## config.mk

```make
export PLATFORM = ihp-sg13g2
export DESIGN_NAME = exception_sequencer
export DESIGN_NICKNAME = d
export VERILOG_FILES = /design/src/rtl/gba_cpu_pkg.sv /design/src/rtl/exception_priority_encoder.sv /design/src/rtl/exception_sequencer.sv
export SDC_FILE = /design/constraint.sdc
export NUM_CORES = 1
export LEC_CHECK = 0
export BUFFER_PORTS_ARGS = -buffer_cell sg13g2_buf_1
export CORE_MARGIN = 20
export CORE_UTILIZATION = 52
export DETAILED_ROUTE_END_ITERATION = 12
export PLACE_DENSITY = 0.79
export SYNTH_ARGS = -nofsm -noshare
export SYNTH_HDL_FRONTEND = slang
export SYNTH_HIERARCHICAL = 1
export SYNTH_SLANG_ARGS = --single-unit
```

## constraint.sdc

```tcl
create_clock -name clk -period 3.5 [get_ports clk]
set_clock_uncertainty 0.1 [all_clocks]
set_input_delay 0.7 -clock clk [delete_from_list [all_inputs] [get_ports clk]]
set_output_delay 0.7 -clock clk [all_outputs]
set_load 0.02 [all_outputs]
```

## src/rtl/gba_cpu_pkg.sv

```systemverilog
// Shared types and constants for the ARM7TDMI exception entry logic.
package gba_cpu_pkg;

  localparam int unsigned XLEN    = 32;
  localparam int unsigned MODE_W  = 5;
  localparam int unsigned NUM_EXC = 6;
  localparam int unsigned REG_W   = 4;

  localparam int unsigned CPSR_I = 7;
  localparam int unsigned CPSR_F = 6;
  localparam int unsigned CPSR_T = 5;

  // Exception ids match the bit positions of exc_req/exc_ack
  typedef enum logic [2:0] {
    EXC_SWI  = 3'd0,
    EXC_UND  = 3'd1,
    EXC_PABT = 3'd2,
    EXC_IRQ  = 3'd3,
    EXC_FIQ  = 3'd4,
    EXC_DABT = 3'd5
  } exc_e;

  localparam logic [MODE_W-1:0] MODE_FIQ = 5'b10001;
  localparam logic [MODE_W-1:0] MODE_IRQ = 5'b10010;
  localparam logic [MODE_W-1:0] MODE_SVC = 5'b10011;
  localparam logic [MODE_W-1:0] MODE_ABT = 5'b10111;
  localparam logic [MODE_W-1:0] MODE_UND = 5'b11011;

  localparam logic [7:0] VEC_UND  = 8'h04;
  localparam logic [7:0] VEC_SWI  = 8'h08;
  localparam logic [7:0] VEC_PABT = 8'h0C;
  localparam logic [7:0] VEC_DABT = 8'h10;
  localparam logic [7:0] VEC_IRQ  = 8'h18;
  localparam logic [7:0] VEC_FIQ  = 8'h1C;

  // SVC mode, IRQ and FIQ disabled, ARM state
  localparam logic [XLEN-1:0] BOOT_CPSR_VAL = {24'h0, 1'b1, 1'b1, 1'b0, MODE_SVC};

  localparam logic [REG_W-1:0] REG_LR = 4'd14;
  localparam logic [REG_W-1:0] REG_PC = 4'd15;

  typedef enum logic [2:0] {
    ST_BOOT_CPSR  = 3'd0,
    ST_BOOT_PC    = 3'd1,
    ST_IDLE       = 3'd2,
    ST_WRITE_CPSR = 3'd3,
    ST_WRITE_LR   = 3'd4,
    ST_LOAD_PC    = 3'd5
  } state_e;

  function automatic logic [MODE_W-1:0] exc_mode(input exc_e e);
    case (e)
      EXC_DABT, EXC_PABT: return MODE_ABT;
      EXC_FIQ:            return MODE_FIQ;
      EXC_IRQ:            return MODE_IRQ;
      EXC_UND:            return MODE_UND;
      default:            return MODE_SVC;
    endcase
  endfunction

  function automatic logic [7:0] exc_vector(input exc_e e);
    case (e)
      EXC_DABT: return VEC_DABT;
      EXC_FIQ:  return VEC_FIQ;
      EXC_IRQ:  return VEC_IRQ;
      EXC_PABT: return VEC_PABT;
      EXC_UND:  return VEC_UND;
      default:  return VEC_SWI;
    endcase
  endfunction

endpackage

```

## src/rtl/exception_priority_encoder.sv

```systemverilog
// Fixed-priority pick of the highest pending exception: DABT > FIQ > IRQ > PABT > UND > SWI.
module exception_priority_encoder
  import gba_cpu_pkg::*;
(
  input  logic [NUM_EXC-1:0] i_req,
  output logic [NUM_EXC-1:0] o_onehot,
  output exc_e               o_exc,
  output logic               o_valid
);

  // Scan upward so the highest set bit overrides lower ones
  always_comb begin
    o_onehot = '0;
    o_exc    = EXC_SWI;
    o_valid  = |i_req;
    for (int i = 0; i < NUM_EXC; i++) begin
      if (i_req[i]) begin
        o_onehot    = '0;
        o_onehot[i] = 1'b1;
        o_exc       = exc_e'(3'(i));
      end
    end
  end

endmodule

```

## src/rtl/exception_sequencer.sv

```systemverilog
// Boot and exception-entry sequencer driving the register file write port, one write per cycle.
module exception_sequencer
  import gba_cpu_pkg::*;
#(
  parameter logic [31:0] VECTOR_BASE = 32'h0000_0000
) (
  input  logic                clk,
  input  logic                reset_n,
  input  logic [NUM_EXC-1:0]  exc_req,
  input  logic                instr_boundary,
  input  logic [XLEN-1:0]     cpsr_in,
  input  logic [XLEN-1:0]     pc_in,
  output logic                busy,
  output logic                flush,
  output logic [NUM_EXC-1:0]  exc_ack,
  output logic                gpr_write,
  output logic [REG_W-1:0]    gpr_write_sel,
  output logic [XLEN-1:0]     gpr_write_data,
  output logic                cpsr_write,
  output logic [XLEN-1:0]     cpsr_data,
  output logic                spsr_write,
  output logic [MODE_W-1:0]   spsr_mode,
  output logic [XLEN-1:0]     spsr_data
);

  state_e               r_state;
  exc_e                 r_exc;
  logic [NUM_EXC-1:0]   r_onehot;
  logic [XLEN-1:0]      r_cpsr;
  logic [XLEN-1:0]      r_pc;

  state_e               w_next_state;
  logic [NUM_EXC-1:0]   w_masked;
  logic [NUM_EXC-1:0]   w_win_onehot;
  exc_e                 w_win_exc;
  logic                 w_win_valid;
  logic                 w_latch;
  logic                 w_busy;
  logic [NUM_EXC-1:0]   w_ack;
  logic                 w_gpr_write;
  logic [REG_W-1:0]     w_gpr_sel;
  logic [XLEN-1:0]      w_gpr_data;
  logic                 w_cpsr_write;
  logic [XLEN-1:0]      w_cpsr_data;
  logic                 w_spsr_write;
  logic [MODE_W-1:0]    w_spsr_mode;
  logic [XLEN-1:0]      w_spsr_data;

  function automatic logic [XLEN-1:0] lr_offset(input exc_e e, input logic thumb);
    if (!thumb) return (e == EXC_DABT) ? 32'd0 : 32'hFFFF_FFFC;
    case (e)
      EXC_DABT:         return 32'd4;
      EXC_SWI, EXC_UND: return 32'hFFFF_FFFE;
      default:          return 32'd0;
    endcase
  endfunction

  function automatic logic [XLEN-1:0] entry_cpsr(input logic [XLEN-1:0] old, input exc_e e);
    logic [XLEN-1:0] c;
    c          = old;
    c[4:0]     = exc_mode(e);
    c[CPSR_T]  = 1'b0;
    c[CPSR_I]  = 1'b1;
    if (e == EXC_FIQ) c[CPSR_F] = 1'b1;
    return c;
  endfunction

  assign w_masked = exc_req & ~{1'b0, cpsr_in[CPSR_F], cpsr_in[CPSR_I], 3'b000};

  exception_priority_encoder u_prio (
    .i_req    (w_masked),
    .o_onehot (w_win_onehot),
    .o_exc    (w_win_exc),
    .o_valid  (w_win_valid)
  );

  // The SPSR save is issued on the accept edge itself, so IDLE hands off straight to WRITE_CPSR
  always_comb begin
    w_next_state = r_state;
    w_latch      = 1'b0;
    w_busy       = 1'b1;
    w_ack        = '0;
    w_gpr_write  = 1'b0;
    w_gpr_sel    = '0;
    w_gpr_data   = '0;
    w_cpsr_write = 1'b0;
    w_cpsr_data  = '0;
    w_spsr_write = 1'b0;
    w_spsr_mode  = '0;
    w_spsr_data  = '0;
    case (r_state)
      ST_BOOT_CPSR: begin
        w_cpsr_write = 1'b1;
        w_cpsr_data  = BOOT_CPSR_VAL;
        w_next_state = ST_BOOT_PC;
      end
      ST_BOOT_PC: begin
        w_gpr_write  = 1'b1;
        w_gpr_sel    = REG_PC;
        w_gpr_data   = VECTOR_BASE;
        w_next_state = ST_IDLE;
      end
      ST_IDLE: begin
        w_busy = 1'b0;
        if (instr_boundary && w_win_valid) begin
          w_latch      = 1'b1;
          w_busy       = 1'b1;
          w_spsr_write = 1'b1;
          w_spsr_mode  = exc_mode(w_win_exc);
          w_spsr_data  = cpsr_in;
          w_next_state = ST_WRITE_CPSR;
        end
      end
      ST_WRITE_CPSR: begin
        w_cpsr_write = 1'b1;
        w_cpsr_data  = entry_cpsr(r_cpsr, r_exc);
        w_next_state = ST_WRITE_LR;
      end
      ST_WRITE_LR: begin
        w_gpr_write  = 1'b1;
        w_gpr_sel    = REG_LR;
        w_gpr_data   = r_pc + lr_offset(r_exc, r_cpsr[CPSR_T]);
        w_next_state = ST_LOAD_PC;
      end
      ST_LOAD_PC: begin
        w_gpr_write  = 1'b1;
        w_gpr_sel    = REG_PC;
        w_gpr_data   = VECTOR_BASE + 32'(exc_vector(r_exc));
        w_ack        = r_onehot;
        w_next_state = ST_IDLE;
      end
      default: w_next_state = ST_BOOT_CPSR;
    endcase
  end

  always_ff @(posedge clk or negedge reset_n) begin
    if (!reset_n) r_state <= ST_BOOT_CPSR;
    else          r_state <= w_next_state;
  end

  // Winner and context captured at acceptance; later input changes cannot disturb the entry
  always_ff @(posedge clk or negedge reset_n) begin
    if (!reset_n) begin
      r_exc    <= EXC_SWI;
      r_onehot <= '0;
      r_cpsr   <= '0;
      r_pc     <= '0;
    end else if (w_latch) begin
      r_exc    <= w_win_exc;
      r_onehot <= w_win_onehot;
      r_cpsr   <= cpsr_in;
      r_pc     <= pc_in;
    end
  end

  always_ff @(posedge clk or negedge reset_n) begin
    if (!reset_n) begin
      busy           <= 1'b1;
      exc_ack        <= '0;
      gpr_write      <= 1'b0;
      gpr_write_sel  <= '0;
      gpr_write_data <= '0;
      cpsr_write     <= 1'b0;
      cpsr_data      <= '0;
      spsr_write     <= 1'b0;
      spsr_mode      <= '0;
      spsr_data      <= '0;
    end else begin
      busy           <= w_busy;
      exc_ack        <= w_ack;
      gpr_write      <= w_gpr_write;
      gpr_write_sel  <= w_gpr_sel;
      gpr_write_data <= w_gpr_data;
      cpsr_write     <= w_cpsr_write;
      cpsr_data      <= w_cpsr_data;
      spsr_write     <= w_spsr_write;
      spsr_mode      <= w_spsr_mode;
      spsr_data      <= w_spsr_data;
    end
  end

  assign flush = busy;

endmodule

```

; Word-level counts from Yosys, hierarchy flattened
; Cells that the tools add are included.
; Widths: inputs -> output; s select.
[totals]
register_bits = 191
in_bits = 73
out_inout_bits = 116
elab_cells = 81
[op_classes]
n_addsub = 1
eq_ne = 16
muxes = 37
bitwise = 2
n_reduce_logical = 10
[ops]
columns = cell, n
row1 = $mux 32, 6
row2 = $pmux 32 s2, 3
row3 = $add 32x32->32, 1
row4 = $pmux 4 s4, 2
row5 = $pmux 5 s5, 1
row6 = $eq 3x2->1 const B, 6
row7 = $eq 3x3->1 const B, 6
row8 = $mux 5, 3
row9 = $pmux 3 s5, 1
row10 = $mux 3, 4
row11 = $mux 6, 2
row12 = $mux 1, 10
row13 = $reduce_or 2->1, 5
row14 = $eq 3x1->1 const B, 3
row15 = $pmux 4 s2, 1
row16 = $and 6x6->6, 1
row17 = $logic_not 3->1, 2
row18 = $mux 2, 3
row19 = $not 5->6, 1
row20 = $reduce_or 6->1, 1
row21 = $mux 4, 1
row22 = $reduce_or 3->1, 1
row23 = $ne 2x2->1 const B, 1
row24 = $logic_and 1x1->1, 1

; Longest topological paths before layout
; Gate-level depths: netlist of run 1.
[logic_depth]
depth_word = 12
ltp_mapped = 12

; By module
; The synthesis of run 1 kept the hierarchy.
[modules_own_cells]
columns = module, instances, cells_each, area_each_um2, seq_area_each_um2
row1 = exception_sequencer, 1, 661, 13876.4, 8720.0
row2 = exception_priority_encoder, 1, 16, 148.8, 0.0

; Least setup slack after synthesis of run 1
; Ideal clock, no wire load.
[synth_timing]
kind = input to register
start = input port exc_req[4]
end = register r_pc[9]
arrival_time_ns = 1.801
required_ns = 3.278
path_slack_ns = 1.477
stages = 10
n_path_buf = 2
cell_sequence = nor2b_1 > nor4_2 > nor2b_2 > nand2b_1 > nand2_1 > or2_1 > buf_1 > inv_2 > buf_1 > mux2_1
[synth_via]
elab_chain_len = 5
[synth_rtl]
columns = element, line_no
row1 = "start, declared", exception_sequencer.sv:9  ; input logic [NUM_EXC-1:0] exc_req,
row2 = $and 6x6->6, exception_sequencer.sv:68  ; assign w_masked = exc_req & ~{1'b0, cpsr_in[CPSR_F], cpsr_in[CPSR_I], 3'b000};
row3 = $reduce_or 6->1, exception_priority_encoder.sv:15  ; o_valid = |i_req;
row4 = named net w_win_valid, exception_sequencer.sv:36  ; logic w_win_valid;
row5 = $logic_and 1x1->1, exception_sequencer.sv:105  ; if (instr_boundary && w_win_valid) begin
row6 = $mux 1, exception_sequencer.sv:105
row7 = $mux 1, exception_sequencer.sv:91  ; case (r_state)
row8 = "end signal, assigned", exception_sequencer.sv:152  ; r_pc <= pc_in;
row9 = "end, declared", exception_sequencer.sv:30  ; logic [XLEN-1:0] r_pc;
; The timed path passes the listed nets, and every way through them passes these cells.
; A chain may end at the register's enable or synchronous reset.

; Final worst setup path of run 1
[layout_timing]
start = register r_exc[0]
end = register gpr_write_data[24]
[layout_via]
elab_chain_len = 7
word_cells_on_any_way = 11
[layout_rtl]
columns = element, line_no
row1 = "start, declared", exception_sequencer.sv:27  ; exc_e r_exc;
row2 = "start signal, assigned", exception_sequencer.sv:149  ; r_exc <= w_win_exc;
row3 = "$eq 3x1->1, or another cell as far along", exception_sequencer.sv:51  ; case (e)
row4 = $reduce_or 2->1 or $mux 32 (tied branches), "exception_sequencer.sv:51, exception_sequencer.sv:50"
row5 = $pmux 32 s2 or $mux 32 (tied branches), "exception_sequencer.sv:51, exception_sequencer.sv:50"
row6 = $mux 32 (*), exception_sequencer.sv:51
row7 = $mux 32 (*), exception_sequencer.sv:91
row8 = $add 32x32->32 (*), exception_sequencer.sv:122  ; w_gpr_data = r_pc + lr_offset(r_exc, r_cpsr[CPSR_T]);
row9 = $pmux 32 s2 (*), exception_sequencer.sv:91
row10 = named net w_gpr_data[24], exception_sequencer.sv:42  ; logic [XLEN-1:0] w_gpr_data;
row11 = "end signal, assigned", exception_sequencer.sv:173  ; gpr_write_data <= w_gpr_data;
row12 = "end, declared", exception_sequencer.sv:18  ; output logic [XLEN-1:0] gpr_write_data,
; The timed path passes the listed nets; every way through them passes the cells marked *. The select of a mux whose other input is x is not followed.

==> results of run 1 <==
[Yosys cell counts, types with 2 or more instances]
cell type and number:
nor2b_1 10, nand4_1 8, buf_2 8, buf_16 4
or2_1 6, nand3b_1 5, xnor2_1 12, or3_1 4
nor2_1 39, nor3_2 2, nand2b_1 13, mux2_1 37
and2_1 76, inv_1 17, o21ai_1 30, buf_4 3
buf_8 3, nand2_1 32, a21oi_2 3, dfrbpq_1 178
xor2_1 11, and3_1 6, a21oi_1 27, and4_1 4
nor3_1 15, a22oi_1 4, buf_1 40, a21o_1 40
nor4_1 7, nor4_2 5, nand3_1 18
[worst max path at each step]
stage / to / cells past startpoint / start / slack [ns]
3_5_place_dp: r_cpsr[28] / 13 / exc_req[4] / 0.99
6_report: gpr_write_data[24] / 9 / r_exc[0] / 1.17
4_1_cts: gpr_write_data[24] / 9 / r_exc[0] / 1.19
3_3_place_gp: r_cpsr[25] / 13 / exc_req[4] / 1.04
2_1_floorplan: r_pc[9] / 10 / exc_req[4] / 1.48
5_1_grt: gpr_write_data[24] / 9 / r_exc[0] / 1.03
[cells in the final DEF (no fill, tap or decap), drive strengths merged, types with 5 or more instances in the layout]
cell type  synthesis  layout
nand2             33      33
nor3              17      17
nor2b             11      11
nand2b            14      14
a21oi             30      30
nand3             18      18
and2              76      76
xnor2             12      12
nand3b             5       5
o21ai             30      30
dfrbpq           178     178
or2                7       7
mux2              37      37
a21o              40      40
inv               18      32
xor2              11      11
nand4              8       8
and3               7       7
nor2              40      40
buf               58     301
nor4              12      12
[report_power, final]
group,internal [mW],switching [mW]
registers,3.57,0.268
clock network,1.37,0.663
logic,0.597,0.821
[worst max-delay path, stage by stage (launching register included)]
cell	delay (ns)
dfrbpq_1	0.23
buf_1	0.16
nand3_1	0.16
nor4_2	0.31
mux2_1	0.17
nand4_1	0.45
buf_1	0.24
nand3b_1	0.16
a21o_1	0.14
a21oi_2	0.06
[routing by layer]
metal,part of all wire,vias up,global-route usage,wire length [µm]
Metal5,0,-,0,0
Metal3,0.42,98,0.128,11400
Metal4,0.021,0,0.00127,558
Metal1,-,2911,-,-
Metal2,0.56,2507,0.227,15100
[registers in the layout (all words and copies together), names as in the netlist]
signal and cells:
r_onehot 6, gpr_write 1, r_cpsr 26, r_state 3, gpr_write_data 32, exc_ack 6
r_exc 3, busy 1, r_pc 32, spsr_data 32, gpr_write_sel 1, spsr_mode 5
cpsr_data 30
[area by class of cell]
class,instances,area (µm²),area share
tie cells,1,7.26,0.000433
multi-input cells,422,4540,0.271
clock inverters,14,76.2,0.00454
clock buffers,49,1500,0.0897
flip-flops and latches,178,8720,0.520
inverters,18,99.8,0.00595
repair buffers,252,1830,0.109
[metrics by stage]
| step | power [mW] | std cells | area (µm²) |
|---|---|---|---|
| global route | 7.59 | 934 | 16800 |
| global placement | 5.24 | 871 | 15200 |
| detailed placement | 5.28 | 871 | 15200 |
| floorplan | 4.96 | 677 | 14000 |
| CTS | 7.32 | 934 | 16800 |
| finish | 7.29 | 934 | 16800 |
[cells by family after synthesis]
family          after synthesis
flops                       178
xor+xnor                     23
compound gates              105
other cells                   1
simple gates                257
mux                          37
buf+inv                      76
==> results.yml, run 1 <==
floorplanning:
  coreArea_um2: 26000
  n_tap_cell: 0
  rows: 42
  die_h_um: 204
  pin_count: 189
  die_x_um: 204
  die_area_um2: 41700
  initial_core_util: 0.540
setup_path:
  end_kind: "flop"
  r2r-end: "gpr_write_data[24]"
  critPathMaxFanout: 8
  cp-start-kind: "flop"
  reg2reg_depth: 9
  crit_required_ns: 3.64
  critPathKind: "reg2reg"
  regToRegSetupSlack_ns: 1.17
  cp.arrival_ns: 2.47
  r2r-start: "r_exc[0]"
timing:
  relSlewSlack: 0.791
  setup_viol_count_final: 0
  worst_pin_slew_ns: 0.523
  drv_fanout: 1
  fmax_mhz: 430
  fin_hold_ws_ns: 0.141
  rsz0062_at_grt: "no"
  setup_tns_ns: 0
  hold_viol: 0
  drv_slew: 0
  min_period_over_period: 0.664
  min_period_ns: 2.33
  fin_ws_ns: 1.17
clock_network:
  numCtsBuffers: 49
  ctsResizeCount: 0
  clockBufferDepth: 3
  clk_latency_ns: 0.37
  ctsHoldBuffers: 0
  cts_tree: "done"
  numClockSinks: 178
  cts-root-buf: "buf_8"
  h-tree-depth: 5
  cts_setup_buffers: 0
  clk_transition_reported_paths_ns: 0.03
synth:
  muxShareOfSynthArea: 0.0479
  syn_nets: 750
  yosysTopAreaCell: "dfrbpq_1"
  syn-cell-area_um2: 14000
  synth_top_area_frac: 0.622
  ys_warn_count: 4
  synth_compound_area_frac: 0.0803
  synth-seq-cells: 178
  postSynthAreaPerCell_um2: 20.7
  synth_xor_xnor_area_share: 0.0238
  synth_comb_area_leader: "simple AND/OR/NAND/NOR gates"
  synth-simple-area-share: 0.172
  synthCells: 677
  synth_area_leaders: "dfrbpq_1 62%, and2_1 4.9%, mux2_1 4.8%"
  ys_types: 41
  synthFlopType: "dfrbpq_1"
  ys_seq_area_frac: 0.622
hold_path:
  hold_start: "r_state[1]"
  hold_depth: 1
  hp-class: "reg2reg"
  hold-path-endpoint: "gpr_write"
run_status:
  failed_checks: "fanout limit"
  status: "finished with violations"
route:
  drtAntennaViolNets: 0
  drt_first_iter_violations: 300
  routedWlPerCell_um: 28.9
  vias: 5516
  firstDrtPassIters: 4
  remaining_drc_errors: 0
  wl_mm: 27.0
  vias_per_cell: 5.91
placed_design:
  dp_slack_ns: 0.990
  dp_hpwl_mm: 20.9
  place.gp.congestion: 0.569
  numPortBuffers: 187
global_route:
  grt_max_degree: 17
  gr-usage-all-layers: 0.0863
  grt_pass1_vias: 5614
  overflow: 0
  antenna_found_initial: 0
  grt_pass1_wl_mm: 41.0
layout:
  utilization: 0.646
  fillers: 1221
  n_antenna_cell: 0
  layout.nets: 995
  area_delta_synth_final_pct: 19.6
  drive_gt1_frac: 0.0707
power:
  ir_drop_v: 0.00663
  p_leak_nw: 690
  p_per_area_nw_per_um2: 434
flow_run:
  maxCapViolCount: 0
(Power assumes the default switching activity.)
==> run 2, diff against run 1 <==
- ABC_AREA: unset -> 1
- clock period: 3.5 -> 2.4 ns (I/O delays scaled with it)
==> run 2 against run 1 <==
  * The run still ends with fanout limit unresolved
  * Critical path depth up 16
  * Total power grew 69%
  * Sequential share of layout area decreased by 1.3 points
  * Die area is 1.3% lower
  * Highest routed layer is now Metal5
==> results.yml, run 2 <==
run_status:
  status: "finished with violations"
  failed_checks: "fanout limit"
route:
  remaining_drc_errors: 0
  wl_mm: 26.7
  drtAntennaViolNets: 0
  drt_first_iter_violations: 291
  firstDrtPassIters: 4
  vias: 5812
  vias_per_cell: 5.51
  routedWlPerCell_um: 25.3
power:
  ir_drop_v: 0.00886
  p_leak_nw: 649
  clkPwrFrac: 0.237
  power_frac_seq: 0.451
  p_per_area_nw_per_um2: 716
  switchingPower_mw: 3.59
  p_comb_frac: 0.312
  intPower_mw: 8.74
  switching_share: 0.291
  p_total_mw: 12.3
global_route:
  grt_max_degree: 17
  overflow: 0
  grt_pass1_wl_mm: 40.0
  grt.metal4_usage: 0.000535
  grt_util_metal3: 0.134
  use_metal2: 0.215
  grt_pass1_vias: 5837
  gr-usage-all-layers: 0.0852
  busiest_layer: "Metal2"
  antenna_found_initial: 0
synth:
  synth_most_common_cell: "dfrbpq_1"
  ys_warn_count: 4
  synth_top_area_frac: 0.632
  synthCells: 744
  ys_seq_area_frac: 0.632
  synthFlopType: "dfrbpq_1"
  syn-cell-area_um2: 13800
  postSynthAreaPerCell_um2: 18.5
  synth-seq-cells: 178
  synth_area_leaders: "dfrbpq_1 63%, o21ai_1 5.2%, nor2b_1 4.7%"
  synth_common_cells: "178 x dfrbpq_1, 79 x o21ai_1, 77 x inv_1"
  yosysTopAreaCell: "dfrbpq_1"
  syn_nets: 817
  ys_types: 28
clock_network:
  h-tree-depth: 5
  cts_tree: "done"
  clk_transition_reported_paths_ns: 0.03
  clk_latency_ns: 0.37
  cts-root-buf: "buf_8"
  numClockSinks: 178
  numCtsBuffers: 49
  clockBufferDepth: 3
layout:
  largestRegisters: "gpr_write_data x32, r_pc x32, spsr_data x32"
  final_cell_mix: "269 x buf_1, 175 x dfrbpq_1, 91 x inv_1"
  area_delta_synth_final_pct: 24.8
  layout.nets: 1115
  final_common_cell: "buf_1"
  drive_gt1_frac: 0.102
  n_antenna_cell: 0
placed_design:
  dp_hpwl_mm: 20.9
  numPortBuffers: 187
  place.gp.congestion: 0.567
timing:
  relSlewSlack: 0.877
  fmax_mhz: 421
  setup_viol_count_final: 0
  drv_fanout: 1
  min_period_ns: 2.37
  min_period_over_period: 0.989
  rsz0062_at_grt: "yes"
  setup_tns_ns: 0
  worst_pin_slew_ns: 0.310
  drv_slew: 0
  hold_viol: 0
setup_path:
  cp.arrival_ns: 2.52
  cp-start-kind: "flop"
  crit_required_ns: 2.54
  end_kind: "flop"
  critPathKind: "reg2reg"
  critPathMaxFanout: 4
floorplanning:
  die_h_um: 203
  n_tap_cell: 0
  pin_count: 189
  die_area_um2: 41200
  rows: 42
  coreArea_um2: 25800
  initial_core_util: 0.536
  die_x_um: 203
hold_path:
  hp-class: "in2reg"
flow_run:
  maxCapViolCount: 0
## run 2: cells by family (layout without fill, tap and decap cells)
family          Yosys count  count (layout)  share of synthesized area
simple gates            256             256                      0.160
other cells               1               1                   0.000526
compound gates          154             154                      0.111
flops                   178             178                      0.632
xor+xnor                 26              26                     0.0274
mux                      11              11                     0.0145
buf+inv                 118             428                     0.0547
## run 2: repair_timing
action	CTS	global route
hold endpoints to repair	0	0
gates resized for setup	0	10
setup buffers	0	20
endpoints found under the setup margin	0	12
hold buffers	0	0
## run 2: power groups by stage
stage               sequential [mW]  clock, mW  combinational [mW]
floorplan                      5.70          0                2.54
global placement               5.57          0                3.51
detailed placement             5.59          0                3.59
CTS                            5.56       2.95                3.62
global route                   5.61       3.09                4.26
finish                         5.56       2.92                3.85
## run 2: worst max-delay path, stage by stage (launching register included)
cell and delay [ns]:
dfrbpq_2 0.21, inv_4 0.04, nor2_2 0.07, nand3_1 0.15, nand3_1 0.10, a21oi_2 0.08, nand2_2 0.04, nand3_1 0.11
nand2_2 0.08, nand2_2 0.08, nand3_1 0.08, nand3_1 0.11, nand2_2 0.05, nand3_1 0.08, nand2_2 0.06, inv_2 0.03
o21ai_1 0.16, nand2_2 0.09, nand2_2 0.05, nand3_1 0.09, nand2_2 0.07, nand2_2 0.06, nand2_2 0.06, buf_1 0.09
o21ai_1 0.06, a21oi_1 0.07
## run 2: worst paths after layout
path                             from                  to  slack, ns  cells after the start
max in group asynchronous     reset_n        cpsr_data[7]       1.24                      4
hold reg to reg            r_cpsr[30]       cpsr_data[30]       0.17                      1
hold / removal             cpsr_in[3]        spsr_data[3]       0.16                      2
setup reg to reg             r_exc[0]  gpr_write_data[26]       0.03                     25
min in group asynchronous     reset_n       spsr_data[15]       0.39                      1
setup / recovery             r_exc[0]  gpr_write_data[26]       0.03                     25
## run 2: metrics by stage
stage	setup WS, ns	hold WS [ns]	instance area (µm²)	util	instances
6_report	0.0258	0.159	17200	0.668	1054
5_1_grt	-0.135	0.130	17200	0.668	1054
4_1_cts	0.00272	0.141	17000	0.662	1034
3_5_place_dp	0.0409	0.161	15500	0.600	971
3_3_place_gp	0.144	0.160	15500	0.600	971
2_1_floorplan	0.303	0.156	13800	-	744
## run 2: layout make-up
| class | count | area, µm² |
|---|---|---|
| clock buffer | 49 | 1500 |
| sequential | 178 | 8730 |
| tie | 1 | 7.26 |
| timing repair buffer | 283 | 2110 |
| inverter | 82 | 463 |
| clock inverter | 14 | 76.2 |
| multi-input combinational | 447 | 4330 |
| fill | 1222 | 8540 |
## run 2: routing by layer
layer / vias to the layer above / routed length (µm)
Metal3: 87 / 11600
Metal2: 2568 / 14700
Metal5: - / 3
Metal4: 2 / 349
Metal1: 3155 / -
==> run 3, diff against run 2 <==
- CORE_UTILIZATION: 52 -> 38
- PLACE_DENSITY: 0.79 -> unset
==> run 3 against run 2 <==
  * The run ends with fanout limit, setup timing unresolved
  * Total power rose by 1.3%
  * First-iteration DRC count shrank 26%
  * Routed wire length rose by 7.3%
  * Die area rose by 29%
  * Largest cell class unchanged
  * Worst hold slack got worse by 0.0024 ns
==> results.yml, run 3 (synthesis gave the netlist of run 2 again) <==
placed_design:
  dp_slack_ns: 0.0768
  place_area_um2: 15500
  dp_hpwl_mm: 22.2
  numPortBuffers: 187
  place.gp.congestion: 0.552
route:
  wl_mm: 28.7
  drt_first_iter_violations: 214
  routedWlPerCell_um: 26.3
  firstDrtPassIters: 4
  routed.top_layer: "Metal4"
  vias: 5934
  remaining_drc_errors: 0
  wl_metal4_um: 461
  metal2Wirelength_mm: 15.7
  metal3_length_mm: 12.5
  drtAntennaViolNets: 0
  vias_per_cell: 5.45
setup_path:
  cp_slowest_cell: "dfrbpq_2"
  reg2reg_depth: 30
  crit_required_ns: 2.55
  r2r-start: "r_exc[0]"
  cp-start-kind: "flop"
  critPathKind: "reg2reg"
  regToRegSetupSlack_ns: -0.07
  cp.arrival_ns: 2.62
  cpMostUsedCell: "buf_1"
  cpPeakStageDelay_ns: 0.21
  critPathMaxFanout: 5
  end_kind: "flop"
  r2r-end: "gpr_write_data[2]"
hold_path:
  hold_depth: 2
  hold-path-endpoint: "spsr_data[0]"
  hold_start: "cpsr_in[0]"
  hp-class: "in2reg"
layout:
  final_common_cell: "buf_1"
  drive_gt1_frac: 0.0956
  postLayoutCellArea_um2: 17400
  final_cell_mix: "308 x buf_1, 175 x dfrbpq_1, 90 x inv_1"
  layout.nets: 1149
  fillers: 2052
  largestRegisters: "gpr_write_data x32, r_pc x32, spsr_data x32"
  area_delta_synth_final_pct: 26.5
  n_antenna_cell: 0
clock_network:
  cts_tree: "done"
  numCtsBuffers: 49
  cts-root-buf: "buf_8"
  numClockSinks: 178
  h-tree-depth: 5
  clk_latency_ns: 0.37
  clk_transition_reported_paths_ns: 0.03
  ctsHoldBuffers: 0
  clockBufferDepth: 3
global_route:
  grt_pass1_vias: 6120
  grt_max_degree: 17
  gr-usage-all-layers: 0.0698
  overflow: 0
  grt_pass1_wl_mm: 42.8
  antenna_found_initial: 0
power:
  ir_drop_v: 0.0102
  p_leak_nw: 1210
  p_per_area_nw_per_um2: 715
floorplanning:
  rows: 49
  die_h_um: 231
  n_tap_cell: 0
  pin_count: 189
  coreArea_um2: 35200
  die_area_um2: 53100
  initial_core_util: 0.392
  die_x_um: 231
timing:
  rsz0062_at_grt: "yes"
  worst_pin_slew_ns: 0.390
  drv_slew: 0
  setup_tns_ns: -0.0706
  setup_viol_count_final: 1
  drv_fanout: 1
  fmax_mhz: 405
  relSlewSlack: 0.845
  fin_ws_ns: -0.0706
  min_period_ns: 2.47
  min_period_over_period: 1.03
  hold_viol: 0
  fin_hold_ws_ns: 0.157
run_status:
  status: "finished with violations"
  failed_checks: "fanout limit, setup timing"
flow_run:
  maxCapViolCount: 0
==> run 3: cell types whose count changed in the layout (fill, tap and decap cells not counted), moves of 2 or more <==
cell and change:
nor2_2 -2, nor2_1 +2, buf_2 -4, buf_1 +39
==> run 3: how the worst max path moves through the flow <==
stage / from / endpoint / slack (ns) / depth (start not counted)
floorplan: r_exc[1] / gpr_write_data[28] / 0.30 / 25
global placement: r_exc[0] / gpr_write_data[28] / 0.15 / 27
detailed placement: r_exc[1] / gpr_write_data[31] / 0.08 / 21
CTS: r_exc[1] / gpr_write_data[31] / 0.07 / 19
global route: r_exc[0] / gpr_write_data[2] / -0.23 / 30
finish: r_exc[0] / gpr_write_data[2] / -0.07 / 30
==> run 3: power breakdown <==
part	total (mW)	internal, mW	switching, mW
clock	2.96	1.99	0.961
combinational	3.98	1.56	2.42
sequential	5.54	5.28	0.262
==> run 3: layer usage <==
metal,vias to the layer above,track usage
Metal1,3213,-
Metal2,2640,0.174
Metal3,81,0.112
Metal4,0,0
Metal5,-,0
==> run 3: repair_timing <==
action / CTS / global route
endpoints found under the setup margin: 0 / 7
hold endpoints to repair: 0 / 0
setup buffers: 0 / 48
gates resized for setup: 0 / 10
==> run 3: critical path, delay by kind of cell (launching register included) <==
kind                   cells  cell delay (ns)
AOI/OAI and AO/OA          1             0.07
and+or+nand+nor            3             0.20
buffers and inverters     26             1.76
DFF                        1             0.21
==> run 3: layout make-up <==
type,instances,area [µm²],area share
Sequential cell,178,8730,0.500
Multi-Input combinational cell,447,4330,0.248
Timing Repair Buffer,317,2340,0.134
Clock buffer,49,1500,0.0862
Inverter,82,464,0.0266
Clock inverter,14,76.2,0.00437
Tie cell,1,7.26,0.000416
==> run 3: per-stage QoR <==
step	std cells	utilization	power, mW
after floorplan	744	-	8.25
after global placement	977	0.440	9.16
after detailed placement	977	0.440	9.22
after CTS	1040	0.485	12.2
after global routing	1088	0.496	13.2
final	1088	0.496	12.5
